`config.mk`:
```
export PLATFORM = ihp-sg13g2
export DESIGN_NAME = seq_muldiv_unit_flat
export DESIGN_NICKNAME = d
export VERILOG_FILES = /design/src/rtl/seq_muldiv_unit_if.sv /design/src/rtl/seq_muldiv_unit.sv /design/src/flat_wrapper.sv
export SDC_FILE = /design/constraint.sdc
export NUM_CORES = 1
export LEC_CHECK = 0
export ABC_AREA = 0
export CORE_ASPECT_RATIO = 0.9
export CORE_MARGIN = 20
export CORE_UTILIZATION = 46
export DETAILED_ROUTE_END_ITERATION = 16
export DONT_BUFFER_PORTS = 1
export PLACE_DENSITY_LB_ADDON = 0.1
export SLEW_MARGIN = 5
export SYNTH_ARGS = -nofsm -noshare
export SYNTH_HDL_FRONTEND = slang
export SYNTH_SLANG_ARGS = --single-unit
```
`constraint.sdc`:
```
create_clock -name clk -period 2.6 [get_ports clk]
set_input_delay 0.26 -clock clk [delete_from_list [all_inputs] [get_ports clk]]
set_output_delay 0.26 -clock clk [all_outputs]
set_load 0.1 [all_outputs]
```
`src/rtl/seq_muldiv_unit_if.sv`:
```
// Request/response bundle for seq_muldiv_unit: operands and opcode in,
// status pulses and the hi/lo result pair out.
interface seq_muldiv_unit_if #(parameter int WIDTH = 32);
   logic             start;
   logic [2:0]       op;
   logic [WIDTH-1:0] a;
   logic [WIDTH-1:0] b;
   logic             busy;
   logic             done;
   logic [WIDTH-1:0] hi;
   logic [WIDTH-1:0] lo;
   logic             div0;
   logic             illegal;

   modport master (output start, op, a, b,
                   input  busy, done, hi, lo, div0, illegal);
   modport slave  (input  start, op, a, b,
                   output busy, done, hi, lo, div0, illegal);
endinterface

```
`src/rtl/seq_muldiv_unit.sv`:
```
// Sequential multiply/divide unit: WIDTH-cycle shift-add / restoring divide on magnitudes,
// sign fix-up in one extra cycle. Define MULDIV_MADD_EN to enable MADDU/MADD accumulate.
module seq_muldiv_unit #(
   parameter int WIDTH = 32
) (
   input  logic             clk,
   input  logic             rst_n,
   seq_muldiv_unit_if.slave bus
);

   localparam int CW = $clog2(WIDTH + 1);

   typedef enum logic [1:0] {IDLE, CALC, FIX, DONE} state_t;
   state_t state, state_nxt;

   logic [CW-1:0]      step;
   logic               op_div, neg_q, neg_r, b_zero;
`ifdef MULDIV_MADD_EN
   logic               op_acc;
`endif
   logic [WIDTH:0]     acc_hi;
   logic [WIDTH-1:0]   acc_lo, mag_b, a_raw;
   logic [WIDTH-1:0]   hi_q, lo_q;
   logic               div0_q, illegal_q;

   logic               op_ok, can_start, accept, reject, last_step;
   logic               sa, sb;
   logic [WIDTH-1:0]   ma, mb;
   logic [WIDTH:0]     mul_sum, rem_sh, trial;
   logic [WIDTH-1:0]   quo, rem;
   logic [2*WIDTH-1:0] prod, res;

   always_comb begin
      op_ok = 1'b0;
      case (bus.op)
         3'd0, 3'd1, 3'd4, 3'd5: op_ok = 1'b1;
`ifdef MULDIV_MADD_EN
         3'd2, 3'd3:             op_ok = 1'b1;
`endif
         default:                op_ok = 1'b0;
      endcase
   end

   assign can_start = (state == IDLE) || (state == DONE);
   assign accept    = can_start && bus.start && op_ok;
   assign reject    = can_start && bus.start && !op_ok;
   assign last_step = (step == CW'(WIDTH - 1));

   always_ff @(posedge clk or negedge rst_n) begin
      if (!rst_n) state <= IDLE;
      else        state <= state_nxt;
   end

   always_comb begin
      state_nxt = state;
      case (state)
         IDLE:    if (accept) state_nxt = CALC;
         CALC:    if (last_step) state_nxt = FIX;
         FIX:     state_nxt = DONE;
         DONE:    state_nxt = accept ? CALC : IDLE;
         default: state_nxt = IDLE;
      endcase
   end

   // Odd opcodes are the signed variants; only those get magnitude conversion.
   always_comb begin
      sa = bus.op[0] & bus.a[WIDTH-1];
      sb = bus.op[0] & bus.b[WIDTH-1];
      ma = sa ? -bus.a : bus.a;
      mb = sb ? -bus.b : bus.b;
   end

   always_comb begin
      mul_sum = acc_hi + (acc_lo[0] ? {1'b0, mag_b} : '0);
      rem_sh  = {acc_hi[WIDTH-1:0], acc_lo[WIDTH-1]};
      trial   = rem_sh - {1'b0, mag_b};
   end

   always_comb begin
      quo  = neg_q ? -acc_lo : acc_lo;
      rem  = neg_r ? -acc_hi[WIDTH-1:0] : acc_hi[WIDTH-1:0];
      prod = {acc_hi[WIDTH-1:0], acc_lo};
      prod = neg_q ? -prod : prod;
      if (op_div) begin
         res = b_zero ? {a_raw, {WIDTH{1'b1}}} : {rem, quo};
      end else begin
         res = prod;
`ifdef MULDIV_MADD_EN
         if (op_acc) res = prod + {hi_q, lo_q};
`endif
      end
   end

   // Multiply and divide share the accumulator pair: {acc_hi,acc_lo} shifts right
   // while multiplying and left while dividing, starting from the same load.
   always_ff @(posedge clk or negedge rst_n) begin
      if (!rst_n) begin
         step      <= '0;
         op_div    <= 1'b0;
         neg_q     <= 1'b0;
         neg_r     <= 1'b0;
         b_zero    <= 1'b0;
`ifdef MULDIV_MADD_EN
         op_acc    <= 1'b0;
`endif
         acc_hi    <= '0;
         acc_lo    <= '0;
         mag_b     <= '0;
         a_raw     <= '0;
         hi_q      <= '0;
         lo_q      <= '0;
         div0_q    <= 1'b0;
         illegal_q <= 1'b0;
      end else begin
         illegal_q <= reject;
         if (accept) begin
            step   <= '0;
            op_div <= bus.op[2];
            neg_q  <= sa ^ sb;
            neg_r  <= sa;
            b_zero <= (bus.b == '0);
`ifdef MULDIV_MADD_EN
            op_acc <= bus.op[1] & ~bus.op[2];
`endif
            acc_hi <= '0;
            acc_lo <= ma;
            mag_b  <= mb;
            a_raw  <= bus.a;
            div0_q <= 1'b0;
         end else if (state == CALC) begin
            step <= step + 1'b1;
            if (op_div) begin
               acc_hi <= trial[WIDTH] ? rem_sh : trial;
               acc_lo <= {acc_lo[WIDTH-2:0], ~trial[WIDTH]};
            end else begin
               acc_hi <= {1'b0, mul_sum[WIDTH:1]};
               acc_lo <= {mul_sum[0], acc_lo[WIDTH-1:1]};
            end
         end else if (state == FIX) begin
            hi_q   <= res[2*WIDTH-1:WIDTH];
            lo_q   <= res[WIDTH-1:0];
            div0_q <= op_div & b_zero;
         end
      end
   end

   assign bus.busy    = (state == CALC) || (state == FIX);
   assign bus.done    = (state == DONE);
   assign bus.hi      = hi_q;
   assign bus.lo      = lo_q;
   assign bus.div0    = div0_q;
   assign bus.illegal = illegal_q;

endmodule
```
`src/flat_wrapper.sv`:
```
// flat-port wrapper written by rule: the top's interface ports become plain ports
module seq_muldiv_unit_flat 
#(
   parameter int WIDTH = 32
)
  (clk, rst_n, bus_start, bus_op, bus_a, bus_b, bus_busy, bus_done, bus_hi, bus_lo, bus_div0, bus_illegal);
  seq_muldiv_unit_if #(.WIDTH(WIDTH)) bus_i ();
  input  logic clk;
  input  logic rst_n;
  input wire logic [$bits(bus_i.start)-1:0] bus_start;
  input wire logic [$bits(bus_i.op)-1:0] bus_op;
  input wire logic [$bits(bus_i.a)-1:0] bus_a;
  input wire logic [$bits(bus_i.b)-1:0] bus_b;
  output wire logic [$bits(bus_i.busy)-1:0] bus_busy;
  output wire logic [$bits(bus_i.done)-1:0] bus_done;
  output wire logic [$bits(bus_i.hi)-1:0] bus_hi;
  output wire logic [$bits(bus_i.lo)-1:0] bus_lo;
  output wire logic [$bits(bus_i.div0)-1:0] bus_div0;
  output wire logic [$bits(bus_i.illegal)-1:0] bus_illegal;
  assign bus_i.start = bus_start;
  assign bus_i.op = bus_op;
  assign bus_i.a = bus_a;
  assign bus_i.b = bus_b;
  assign bus_busy = bus_i.busy;
  assign bus_done = bus_i.done;
  assign bus_hi = bus_i.hi;
  assign bus_lo = bus_i.lo;
  assign bus_div0 = bus_i.div0;
  assign bus_illegal = bus_i.illegal;
  seq_muldiv_unit #(.WIDTH(WIDTH)) u_core (.clk(clk), .rst_n(rst_n), .bus(bus_i));
endmodule
```
* Word level (Yosys, flattened, before mapping) *
Cells that the tools add are included.

cells by class
  $add $sub $neg = 8
  $mul = 0
  divide/modulo/power cells = 0
  $lt $le $gt $ge = 0
  equal/unequal tests = 10
  shift operators = 0
  muxes and demuxes = 25
  bitwise gates (word level) = 7
  reduce and logical (&&, ||, !) cells = 15

operators with widths
  cell                                                    count
  two-way mux 32 bit                                      8
  two-way mux 64 bit                                      3
  two-way mux 33 bit                                      4
  negation 32 bit                                         4
  negation 64 bit                                         1
  adder 33 bit                                            1
  subtractor 33 x 32 -> 33 bit                            1
  logical NOT 32 bit                                      1
  two-way mux 6 bit                                       2
  case mux 2 bit (4 select lines)                         1
  adder 6 x 1 -> 6 bit (second input constant)            1
  == test 3 bit (second input constant)                   2
  == test 6 x 5 -> 1 bit (second input constant)          1
  inequality test 2 x 1 -> 1 bit (second input constant)  3
  two-way mux 1 bit                                       5
  == test 2 bit (second input constant)                   2
  two-way mux 2 bit                                       2
  AND reduction 2 bit                                     2
  nonzero test 2 bit                                      2
  OR reduction 4 bit                                      1
  bitwise AND 1 bit                                       3
  == test 3 x 1 -> 1 bit (second input constant)          1
  logical AND 1 bit                                       3
  logical NOT 3 bit                                       1
  7 further kinds                                         10

word-level totals
  bits in registers = 207
  bits in latches = 0
  RAM bits = 0
  memory bits (read-only) = 0
  input bits = 70
  output and inout bits = 68
  word-level logic and storage cells = 79
  memories kept = 0

* Longest topological paths before layout *
Gate-level depths: netlist of the first run.

  word-level depth = 6
  gate-level depth with buffers = 20
  gate-level depth less buffers = 13

* Worst setup path after synthesis of the first run *
Ideal clock, no wire load.

  path type = register to register
  start point = register u_core.acc_lo[3]
  end point = register u_core.hi_q[1] (netlist: u_core.bus.hi[1])
  setup time = 0.121 ns
  data arrival time = 2.358 ns
  data required time = 2.479 ns
  path slack = 0.121 ns
  cell stages (with the launch flop) = 21
  buffers on the path = 8
  period minus slack after synthesis = 2.479 ns
  path through = dfrbpq_1 buf_4 or4_1 buf_4 or4_1 nor4_2 nand4_1 buf_2 or4_1 buf_4 or4_1 buf_4 nor4_2 nand2b_1 buf_4 buf_8 buf_8 o21ai_1 o21ai_1 a221oi_1 inv_1

on the way
  longest elaborated chain between the ends = 3

ends and longest elaborated chain
  element                 RTL line                text
  start, declared         seq_muldiv_unit.sv:22   logic [WIDTH-1:0] acc_lo, mag_b, a_raw;
  start signal, assigned  seq_muldiv_unit.sv:126  acc_lo <= ma;
  start signal, assigned  seq_muldiv_unit.sv:134  acc_lo <= {acc_lo[WIDTH-2:0], ~trial[WIDTH]};
  start signal, assigned  seq_muldiv_unit.sv:137  acc_lo <= {mul_sum[0], acc_lo[WIDTH-1:1]};
  negation 64 bit         seq_muldiv_unit.sv:83   prod = neg_q ? -prod : prod;
  two-way mux 64 bit      seq_muldiv_unit.sv:83
  two-way mux 64 bit      seq_muldiv_unit.sv:84   if (op_div) begin
  end signal, assigned    seq_muldiv_unit.sv:140  hi_q <= res[2*WIDTH-1:WIDTH];
  end, declared           seq_muldiv_unit.sv:23   logic [WIDTH-1:0] hi_q, lo_q;

No other way between the ends.
A chain may end at the register's enable or synchronous reset.

* Worst setup path after layout of the first run *
  start point = register u_core.acc_lo[1]
  end point = register u_core.hi_q[20] (netlist: u_core.bus.hi[20])

Same word-level chain as after synthesis.

==> out/metrics.cfg, run 1 <==
[final_layout]
diodes=0
fill_cells=4014
regArea_sq_um=10100
multi_input_area_sq_um=18200
finish.net_count=2630
final_cells=2561
drive_above_1_share_pct=5.00
area_delta_synth_final_pct=7.47

[timing]
min_period_over_period_pct=97.3
setup_slack_ns=0.0697
final.min_clock_period_ns=2.53
drv_slew=0
worstMarginPinSlew_ns=0.639
timing.fmax_mhz=395
setup-tns-final_ns=0
final-hold-violation-count=0
fin_hold_ws_ns=0.0384
setup_viol=0
grt_setup_unrepaired=true
drv_fanout=0
clock_skew_ns=0.0162
relSlewSlack_pct=74.5

[placement]
dp_slack_ns=-0.118
place_hpwl_mm=62.4
portBuffers=0
place_congestion=0.496
placed_cells=2511

[cts]
cts_max_level=2
cts_tree=done
clk_latency_ns=0.33
clock_sinks=207
clk_pin_slew_ns=0.03
cts_root_buffer=buf_8
cts_buffer_depth=3
cts_buffers=31

[synthesis]
synthXorXnorAreaFrac_pct=10.6
synth_compound_gate_area_share_pct=20.7
muxShareOfSynthArea_pct=1.85
synth_top_area_share_pct=32.3
synth.top_cells.by_area=dfrbpq_1 32%, o21ai_1 9.7%, xnor2_1 7.9%, nand2_1 6.3%, buf_1 5.9%
synth_comb_area_leader=simple AND/OR/NAND/NOR gates
syn_area_sq_um=31400
syn_area_per_cell_sq_um=12.8
synth_area_leader_cell=dfrbpq_1
yosysWarnings=1
netlist_instances=2445
synthSimpleGateAreaFrac_pct=24.1
synth_common_cells=337 x o21ai_1, 272 x nand2_1, 257 x buf_1
yosysSeqAreaShare_pct=32.3
post-synth-top-count-cell=o21ai_1
ys_types=35
synthesis.nets=2515
ys.flop_type=dfrbpq_1
ys_ff_latch=207

[power]
power_density_nw_per_um2=650
p_leak_nw=2200
vdd_drop_max_v=0.0119
power.total_mw=21.9

[critical_path]
crit_arrival_ns=2.73
crit_top_cell=or4_1
critPathSlowestCell=or4_1
crit_path_end_kind=flop
worstSetupPathType=flop to flop
start_kind=flop
required_ns=2.80
cp_max_fo=3
timing.rr.start=u_core.acc_lo[1]$_DFFE_PN0P_
critPathMaxStageDelay_ns=0.22
startpoint=u_core.acc_lo[1]$_DFFE_PN0P_
cp_cell_sequence=or4_1 > or4_1 > nor4_2 > nand4_1 > buf_2 > or4_1 > or4_1 > nor4_2 > buf_2 > nand2b_2 > buf_8 > buf_1 > o21ai_1 > xnor2_1 > o21ai_1 > o21ai_1

[global_routing]
track_usage_pct=11.1
grt_max_degree=208
antenna_found_initial=0
grt_pass1_wl_mm=118
grt_pass1_vias=17000
gr-total-overflow=0

[drt]
wl_per_cell_um=30.6
via_per_inst=6.65
antenna_left=0
drcViolationCount=0
wl_metal4_mm=3.28
dr_wl_metal3_mm=35.9
drt-metal2-wl_mm=39.2
routed_wl_mm=78.3
dr_total_vias=17000
first_pass_iters=4
drtIter0Drc=1064

[worst_hold_path]
holdCritPathClass=input pin to flop
hold_start=bus_a[9]

[floorplan]
die_y_um=288
initial_core_util_pct=47.2
num_io_pins=138
die_width_um=315
rows=64
design.core.area_sq_um=66500
dieArea_sq_um=90800
tap_cells=0

[flow_run]
cap_violations=0

[status]
status=completed

## registers in the layout (all words and copies together) (netlist names), 2 cells and up
signal,cells
u_core.a_raw,32
u_core.acc_hi,33
u_core.acc_lo,32
u_core.bus.hi,32
u_core.bus.lo,32
u_core.mag_b,32
u_core.state,2
u_core.step,6
## per-layer routing
metal | up-vias | track usage, % | part of all wire [%]
Metal5 | - | 0 | 0
Metal4 | 0 | 0.213 | 4.2
Metal3 | 487 | 18.3 | 46
Metal2 | 7932 | 26.5 | 50
Metal1 | 8606 | - | -
## layout make-up
type / instances / share of cell area (%)
Multi-Input combinational cell: 1792 / 53.8
Inverter: 133 / 2.16
Timing Repair Buffer: 395 / 9.84
Clock buffer: 33 / 4.11
Sequential cell: 207 / 30.1
Clock inverter: 1 / 0.0161
## stage by stage
stage	instance area (sq um)	util, %
finish	33700	50.7
global route	33700	50.7
CTS	33300	50.1
detailed placement	31800	47.8
global placement	31800	47.8
floorplan	31400	-
## worst paths after layout
path                                                       to  slack [ns]  cells after the start
worst min register to register    u_core.a_raw[8]$_DFFE_PN0P_        0.29                      2
worst max register to register  u_core.bus.hi[20]$_DFFE_PN0P_        0.07                     16
worst max-delay path            u_core.bus.hi[20]$_DFFE_PN0P_        0.07                     16
worst min-delay path             u_core.acc_lo[9]$_DFFE_PN0P_        0.04                      2
min in group asynchronous         u_core.mag_b[9]$_DFFE_PN0P_        0.09                      0
max in group asynchronous        u_core.a_raw[31]$_DFFE_PN0P_        2.33                      0
## placed cells by master (no fill, tap or decap), drive strengths merged
cell and count:
buf 427, and3 7, nor2b 39, nand4 22
nand3b 7, nand2 273, or4 18, dlygate4sd3 1
a21o 35, or3 14, nand3 80, or2 19
nor4 30, nor3 71, xnor2 171, nand2b 68
a221oi 50, nor2 176, mux2 32, a22oi 83
xor2 59, and4 6, dfrbpq 207, and2 45
o21ai 337, inv 134, a21oi 150
## critical path, delay by kind of cell, from the launching register on
kind	cells	cell delay, ns
and+or+nand+nor	8	1.33
buffers and inverters	4	0.43
DFF	1	0.17
xor gates and xnor gates	1	0.09
AOI/OAI and AO/OA	3	0.40
## logic make-up (layout without fill, tap and decap cells)
family / Yosys count / in the layout
flip-flops: 207 / 207
AO/OA/AOI/OAI: 655 / 655
buffers and inverters: 446 / 562
multiplexers: 32 / 32
XOR/XNOR: 230 / 230
AND/OR/NAND/NOR: 875 / 875
## report_power, final
group          switching, mW  internal, mW  total [mW]
Combinational           6.05          4.32        10.4
Clock                   1.03          1.70        2.73
Sequential              2.47          6.34        8.81
Total                   9.56          12.4        21.9
## timing repair
action | 4_1_cts | 5_1_grt
hold endpoints to repair | 1 | 0
endpoints found under the setup margin | 37 | 64
pin swaps | 15 | 49
gates resized for setup | 11 | 52
hold buffers | 1 | 0
setup buffers | 7 | 9
Note: power is estimated with default switching activity, not from simulation.
==> inputs of run 2 (changes only) <==
- GPL_TIMING_DRIVEN: default -> 0
- clock period: 2.6 -> 2.3 ns (I/O delays scaled with it)
==> run 2 against run 1 <==
Effect of this change:
- the run now ends with negative setup slack unresolved
- register-to-register slack worse by 0.66 ns
- utilization increased by 4.2 points
- routed wire length increased by 33%
- sequential power grew 8.2%
- sequential share of layout area is 2.3 points lower
- final cell count increased by 7.2%
- power grew 27%
- global-route usage is 3.5 points higher
- critical path type unchanged
- largest power group unchanged
==> out/metrics.cfg, run 2 (synthesis gave the netlist of run 1 again) <==
[power]
p_leak_nw=2080  ; -5.3%
power_density_nw_per_um2=761  ; +17%
vdd_drop_max_v=0.0287  ; +140%
power.total_mw=27.8  ; +27%

[critical_path]
worstSetupPathType=flop to flop
cp_cell_sequence=buf_8 > or4_1 > or4_1 > nor4_2 > nand4_1 > buf_2 > or4_1 > or4_1 > nor4_2 > buf_2 > nand2b_1 > buf_8 > buf_16 > buf_16 > buf_1 > buf_16 > nor3_2 > o21ai_1 > o21ai_1 > o21ai_1 > o21ai_1
start_kind=flop
required_ns=2.48  ; -0.32 ns
timing.rr.start=u_core.acc_lo[1]$_DFFE_PN0P_
startpoint=u_core.acc_lo[1]$_DFFE_PN0P_
cp_max_fo=5  ; +2
critPathTopFamily=simple AND/OR/NAND/NOR gates
critPathMaxStageDelay_ns=0.22  ; about the same
critPathSlowestCell=or4_1
crit_path_end_kind=flop
crit_buf_inv=8  ; +4
crit_arrival_ns=3.08  ; +0.35 ns

[placement]
portBuffers=0  ; unchanged
placed_cells=2615  ; +4.1%
dp_slack_ns=-2.02  ; -1.91 ns
placed_area_sq_um=32700  ; +3.0%
place_congestion=0.524  ; +5.6%
place_hpwl_mm=81.8  ; +31%

[final_layout]
area_delta_synth_final_pct=16.4
layout_common_cells=454 x buf_1, 337 x o21ai_1, 264 x nand2_1
fin_area_sq_um=36500  ; +8.3%
final_common_cell=buf_1
final_util_pct=54.9  ; +4.2 points
drive_above_1_share_pct=8.93  ; +3.9 points
diodes=0  ; unchanged
largest_register=u_core.acc_hi
finish.net_count=2814  ; +7.0%
largest_reg_flops=33  ; unchanged
final_cells=2745  ; +7.2%

[timing]
grt_setup_unrepaired=true
setup_slack_ns=-0.593  ; -0.663 ns
fin_hold_ws_ns=0.0366  ; -0.00189 ns
final.min_clock_period_ns=2.89  ; +0.363 ns
drv_fanout=0  ; unchanged
clock_skew_ns=0.0147  ; -0.00149 ns
setup_viol=67  ; +67
relSlewSlack_pct=79.1  ; +4.5 points
min_period_over_period_pct=126  ; +28 points
drv_slew=0  ; unchanged
setup-tns-final_ns=-28.59  ; -28.59 ns
timing.fmax_mhz=346  ; -13%
final-hold-violation-count=0  ; unchanged
worstMarginPinSlew_ns=0.525  ; -0.114 ns

[floorplan]
num_io_pins=138  ; unchanged
design.core.area_sq_um=66500  ; unchanged
initial_core_util_pct=47.2  ; unchanged
tap_cells=0  ; unchanged
dieArea_sq_um=90800  ; unchanged
die_y_um=288  ; unchanged
die_width_um=315  ; unchanged
rows=64  ; unchanged

[drt]
first_pass_iters=5  ; +1
drcViolationCount=0  ; unchanged
wl_metal4_mm=7.97  ; +140%
routed_wl_mm=104  ; +33%
via_per_inst=6.95  ; +4.6%
drtIter0Drc=1606  ; +51%
dr_total_vias=19100  ; +12%
drt-metal2-wl_mm=43.6  ; +11%
dr_wl_metal3_mm=51.2  ; +43%
wl_per_cell_um=37.9  ; +24%
antenna_left=0  ; unchanged

[global_routing]
track_usage_pct=14.5  ; +3.5 points
antenna_found_initial=0  ; unchanged
gr-total-overflow=0  ; unchanged
grt_pass1_wl_mm=147  ; +24%
grt_pass1_vias=18500  ; +8.8%
grt_max_degree=208  ; unchanged

[cts]
cts_buffer_depth=3  ; unchanged
clk_pin_slew_ns=0.03  ; about the same
cts_max_level=2  ; unchanged
clock_sinks=207  ; unchanged
clk_latency_ns=0.32  ; about the same
cts_buffers=31  ; unchanged
cts_root_buffer=buf_8
cts_tree=done

[status]
failed_checks=negative setup slack
status=complete, but fails checks

[worst_hold_path]
hold_start=bus_start
holdCritPathClass=input pin to flop

[flow_run]
cap_violations=0  ; unchanged

[run 2: changes by cell type in the layout (fill, tap and decap cells not counted), moves of 9 or more]
cell,delta
buf_2,+21
nor2_2,+9
nor2_1,-9
buf_16,+22
dfrbpq_2,+10
dfrbpq_1,-10
buf_8,+18
buf_1,+106
buf_4,+14
[run 2: power breakdown]
part           switching [mW]  internal, mW  total [mW]
sequential               2.35          7.17        9.53
combinational            8.86          6.34        15.2
clock                    1.17          1.92        3.09
total                    12.4          15.4        27.8
[run 2: cell type report]
type	instances	area, sq um
buffer	291	2720
clock buffer	33	1390
clock inverter	1	5.44
fill	3865	30000
inverter	133	744
multi-input combinational	1792	18300
sequential	207	10200
timing repair buffer	288	3230
[run 2: worst reg2reg max path, stage by stage (launching register included)]
cell	delay (ns)
dfrbpq_1	0.18
buf_8	0.08
or4_1	0.21
or4_1	0.19
nor4_2	0.14
nand4_1	0.14
buf_2	0.12
or4_1	0.21
or4_1	0.22
nor4_2	0.10
buf_2	0.15
nand2b_1	0.11
buf_8	0.11
buf_16	0.07
buf_16	0.07
buf_1	0.11
buf_16	0.10
nor3_2	0.07
o21ai_1	0.08
o21ai_1	0.10
o21ai_1	0.09
o21ai_1	0.10
[run 2: final timing paths]
| kind | end | slack (ns) | depth (start not counted) |
|---|---|---|---|
| setup / recovery | u_core.bus.hi[12]$_DFFE_PN0P_ | -0.59 | 21 |
| max in group asynchronous | u_core.bus.hi[25]$_DFFE_PN0P_ | 1.98 | 0 |
| hold reg to reg | u_core.a_raw[17]$_DFFE_PN0P_ | 0.29 | 2 |
| hold / removal | u_core.bus.illegal$_DFF_PN0_ | 0.04 | 2 |
| setup reg to reg | u_core.bus.hi[12]$_DFFE_PN0P_ | -0.59 | 21 |
| min in group asynchronous | u_core.mag_b[8]$_DFFE_PN0P_ | 0.06 | 0 |
[run 2: what timing repair did]
action	CTS	global route
hold endpoints to repair	4	0
endpoints found under the setup margin	134	138
pin swaps	79	82
setup buffers	77	43
hold buffers	4	0
gates resized for setup	167	90
[run 2: routing by layer]
| layer | global-route usage, % | part of all wire, % | vias up |
|---|---|---|---|
| Metal1 | - | - | 8986 |
| Metal2 | 31.0 | 42 | 9003 |
| Metal3 | 26.1 | 49 | 1036 |
| Metal4 | 1.17 | 7.7 | 62 |
| Metal5 | 0.405 | 1.1 | - |
==> inputs of run 3 (changes only) <==
- CTS_BUF_LIST: default -> sg13g2_buf_2 sg13g2_buf_4 sg13g2_buf_8
==> run 3 against run 2 <==
Effect of this change:
- maximum frequency down 0.76%
- the run still ends with negative setup slack unresolved
- via count down 0.36%
- worst setup slack worse by 0.022 ns
- die area unchanged
==> out/metrics.cfg, run 3 (synthesis gave the netlist of run 1 again) <==
[status]
status=complete, but fails checks
failed_checks=negative setup slack

[floorplan]
rows=64  ; unchanged
initial_core_util_pct=47.2  ; unchanged
tap_cells=0  ; unchanged
dieArea_sq_um=90800  ; unchanged
design.core.area_sq_um=66500  ; unchanged
die_width_um=315  ; unchanged
die_y_um=288  ; unchanged
num_io_pins=138  ; unchanged

[global_routing]
antenna_found_initial=0  ; unchanged
grt_max_degree=208  ; unchanged
grt_use_metal2_pct=30.9  ; -0.12 points
use_metal4_pct=1.01  ; -0.15 points
grt_pass1_wl_mm=146  ; -0.39%
grt_pass1_vias=18400  ; -0.33%
track_usage_pct=14.5  ; -0.053 points
gr-total-overflow=0  ; unchanged
grt.busiest_layer=Metal2
use_metal3_pct=26.2  ; +0.12 points

[critical_path]
crit_path_end_kind=flop
cp_max_fo=5  ; unchanged
crit_buf_inv=8  ; unchanged
critPathMaxStageDelay_ns=0.22  ; about the same
cp_cell_sequence=buf_8 > or4_1 > or4_1 > nor4_2 > nand4_1 > buf_2 > or4_1 > or4_1 > nor4_2 > buf_2 > nand2b_1 > buf_8 > buf_16 > buf_16 > buf_1 > buf_16 > nor3_2 > o21ai_1 > o21ai_1 > o21ai_1 > o21ai_1
reg2regPathDepth=21  ; unchanged
reg2reg_setup_slack_ns=-0.62  ; -0.02 ns
critPathSlowestCell=or4_1
worstSetupPathType=flop to flop
critPathTopFamily=simple AND/OR/NAND/NOR gates
crit_arrival_ns=3.07  ; about the same
start_kind=flop
r2r-end=u_core.bus.hi[12]$_DFFE_PN0P_
required_ns=2.46  ; -0.02 ns
timing.rr.start=u_core.acc_lo[1]$_DFFE_PN0P_

[worst_hold_path]
min_path_cells=2  ; unchanged
min_to=u_core.op_div$_DFFE_PN0P_
holdCritPathClass=input pin to flop
hold_start=bus_op[2]

[timing]
setup_viol=68  ; +1.5%
final.min_clock_period_ns=2.92  ; +0.0221 ns
setup_slack_ns=-0.615  ; -0.0221 ns
drv_slew=0  ; unchanged
min_period_over_period_pct=127  ; +0.96 points
drv_fanout=0  ; unchanged
timing.fmax_mhz=343  ; -0.76%
final-hold-violation-count=0  ; unchanged
worstMarginPinSlew_ns=0.526  ; +0.000746 ns
grt_setup_unrepaired=true
fin_hold_ws_ns=0.0345  ; -0.00203 ns
relSlewSlack_pct=79.0  ; about the same
clock_skew_ns=0.0181  ; +0.00340 ns

[power]
power_density_nw_per_um2=745  ; -2.1%
p_leak_nw=2090  ; +0.53%
pwr-share-seq_pct=35.4  ; +1.1 points
comb_power_share_pct=56.8  ; +2.2 points
vdd_drop_max_v=0.0334  ; +16%
switchingPower_mw=12.3  ; -0.93%
pwr-share-clk_pct=7.8  ; -3.3 points
p_sw_share_pct=45.7  ; +1.2 points
internal_power_mw=14.6  ; -5.5%

[cts]
cts_buffers=32  ; +3.2%
cts_tree=done
cts_root_buffer=buf_8
clk_latency_ns=0.30  ; -0.02 ns
cts_buffer_depth=3  ; unchanged
cts_max_level=2  ; unchanged
clk_pin_slew_ns=0.04  ; about the same
clock_sinks=207  ; unchanged

[final_layout]
finish.net_count=2813  ; -0.036%
layout_common_cells=451 x buf_1, 337 x o21ai_1, 263 x nand2_1
area_delta_synth_final_pct=14.8
largest_reg_flops=33  ; unchanged
drive_above_1_share_pct=9.25  ; +0.32 points
diodes=0  ; unchanged
final_common_cell=buf_1
largest_register=u_core.acc_hi

[placement]
portBuffers=0  ; unchanged
place_congestion=0.524  ; unchanged
dp_slack_ns=-2.02  ; unchanged
place_hpwl_mm=81.8  ; unchanged

[drt]
drcViolationCount=0  ; unchanged
drtIter0Drc=1487  ; -7.4%
first_pass_iters=5  ; unchanged
dr_total_vias=19000  ; -0.36%
wl_per_cell_um=37.9  ; about the same
routed_wl_mm=104  ; about the same
via_per_inst=6.93  ; -0.39%
antenna_left=0  ; unchanged

[flow_run]
cap_violations=0  ; unchanged

run 3: cell types whose count changed in the layout (fill, tap and decap cells not counted), sizes merged:
cell,before,now
inv,134,137
buf,608,610
dlygate4sd3,4,0
run 3: final cells by class:
cell class | instances | area (sq um)
inverter | 133 | 738
multi-input combinational | 1792 | 18300
clock buffer | 33 | 778
sequential | 207 | 10200
buffer | 293 | 2820
clock inverter | 4 | 30.8
timing repair buffer | 284 | 3220
fill | 3930 | 30500
run 3: how the worst max path moves through the flow:
stage / startpoint / endpoint / cells past startpoint
final: u_core.acc_lo[1]$_DFFE_PN0P_ / u_core.bus.hi[12]$_DFFE_PN0P_ / 21
after floorplan: u_core.acc_lo[3]$_DFFE_PN0P_ / u_core.bus.hi[1]$_DFFE_PN0P_ / 20
after CTS: u_core.acc_lo[0]$_DFFE_PN0P_ / u_core.bus.hi[23]$_DFFE_PN0P_ / 21
after global routing: u_core.acc_lo[1]$_DFFE_PN0P_ / u_core.bus.hi[12]$_DFFE_PN0P_ / 21
after global placement: u_core.acc_lo[0]$_DFFE_PN0P_ / u_core.acc_hi[5]$_DFFE_PN0P_ / 13
after detailed placement: u_core.acc_lo[0]$_DFFE_PN0P_ / u_core.acc_hi[5]$_DFFE_PN0P_ / 21
run 3: layer usage:
layer | share of wire (%) | wire, um | vias to the layer above
Metal2 | 43 | 44400 | 8941
Metal1 | - | - | 8996
Metal3 | 49 | 51400 | 1017
Metal4 | 6.9 | 7220 | 65
Metal5 | 0.88 | 914 | -
run 3: power groups by stage:
stage	combinational [mW]	sequential [mW]	clock [mW]
6_report	15.2	9.50	2.10
5_1_grt	16.3	9.64	2.21
4_1_cts	14.3	9.47	2.08
3_5_place_dp	12.5	9.51	0
3_3_place_gp	11.5	9.49	0
2_1_floorplan	8.53	9.22	0
run 3: timing repair:
item / CTS / global route
pin swaps: 80 / 88
endpoints found under the setup margin: 134 / 137
hold endpoints to repair: 0 / 0
resized for setup: 162 / 105
hold buffers: 0 / 0
setup buffers: 72 / 48
run 3: metrics by stage:
stage / cells / area, sq um / total power, mW / utilization (%) / setup TNS (ns)
floorplan: 2445 / 31500 / 17.8 / - / -4.18
global placement: 2445 / 31500 / 21.0 / 47.4 / -51.76
detailed placement: 2615 / 32700 / 22.0 / 49.2 / -94.88
CTS: 2714 / 35200 / 25.8 / 52.9 / -34.96
global route: 2746 / 36000 / 28.1 / 54.2 / -40.06
finish: 2746 / 36000 / 26.8 / 54.2 / -28.87
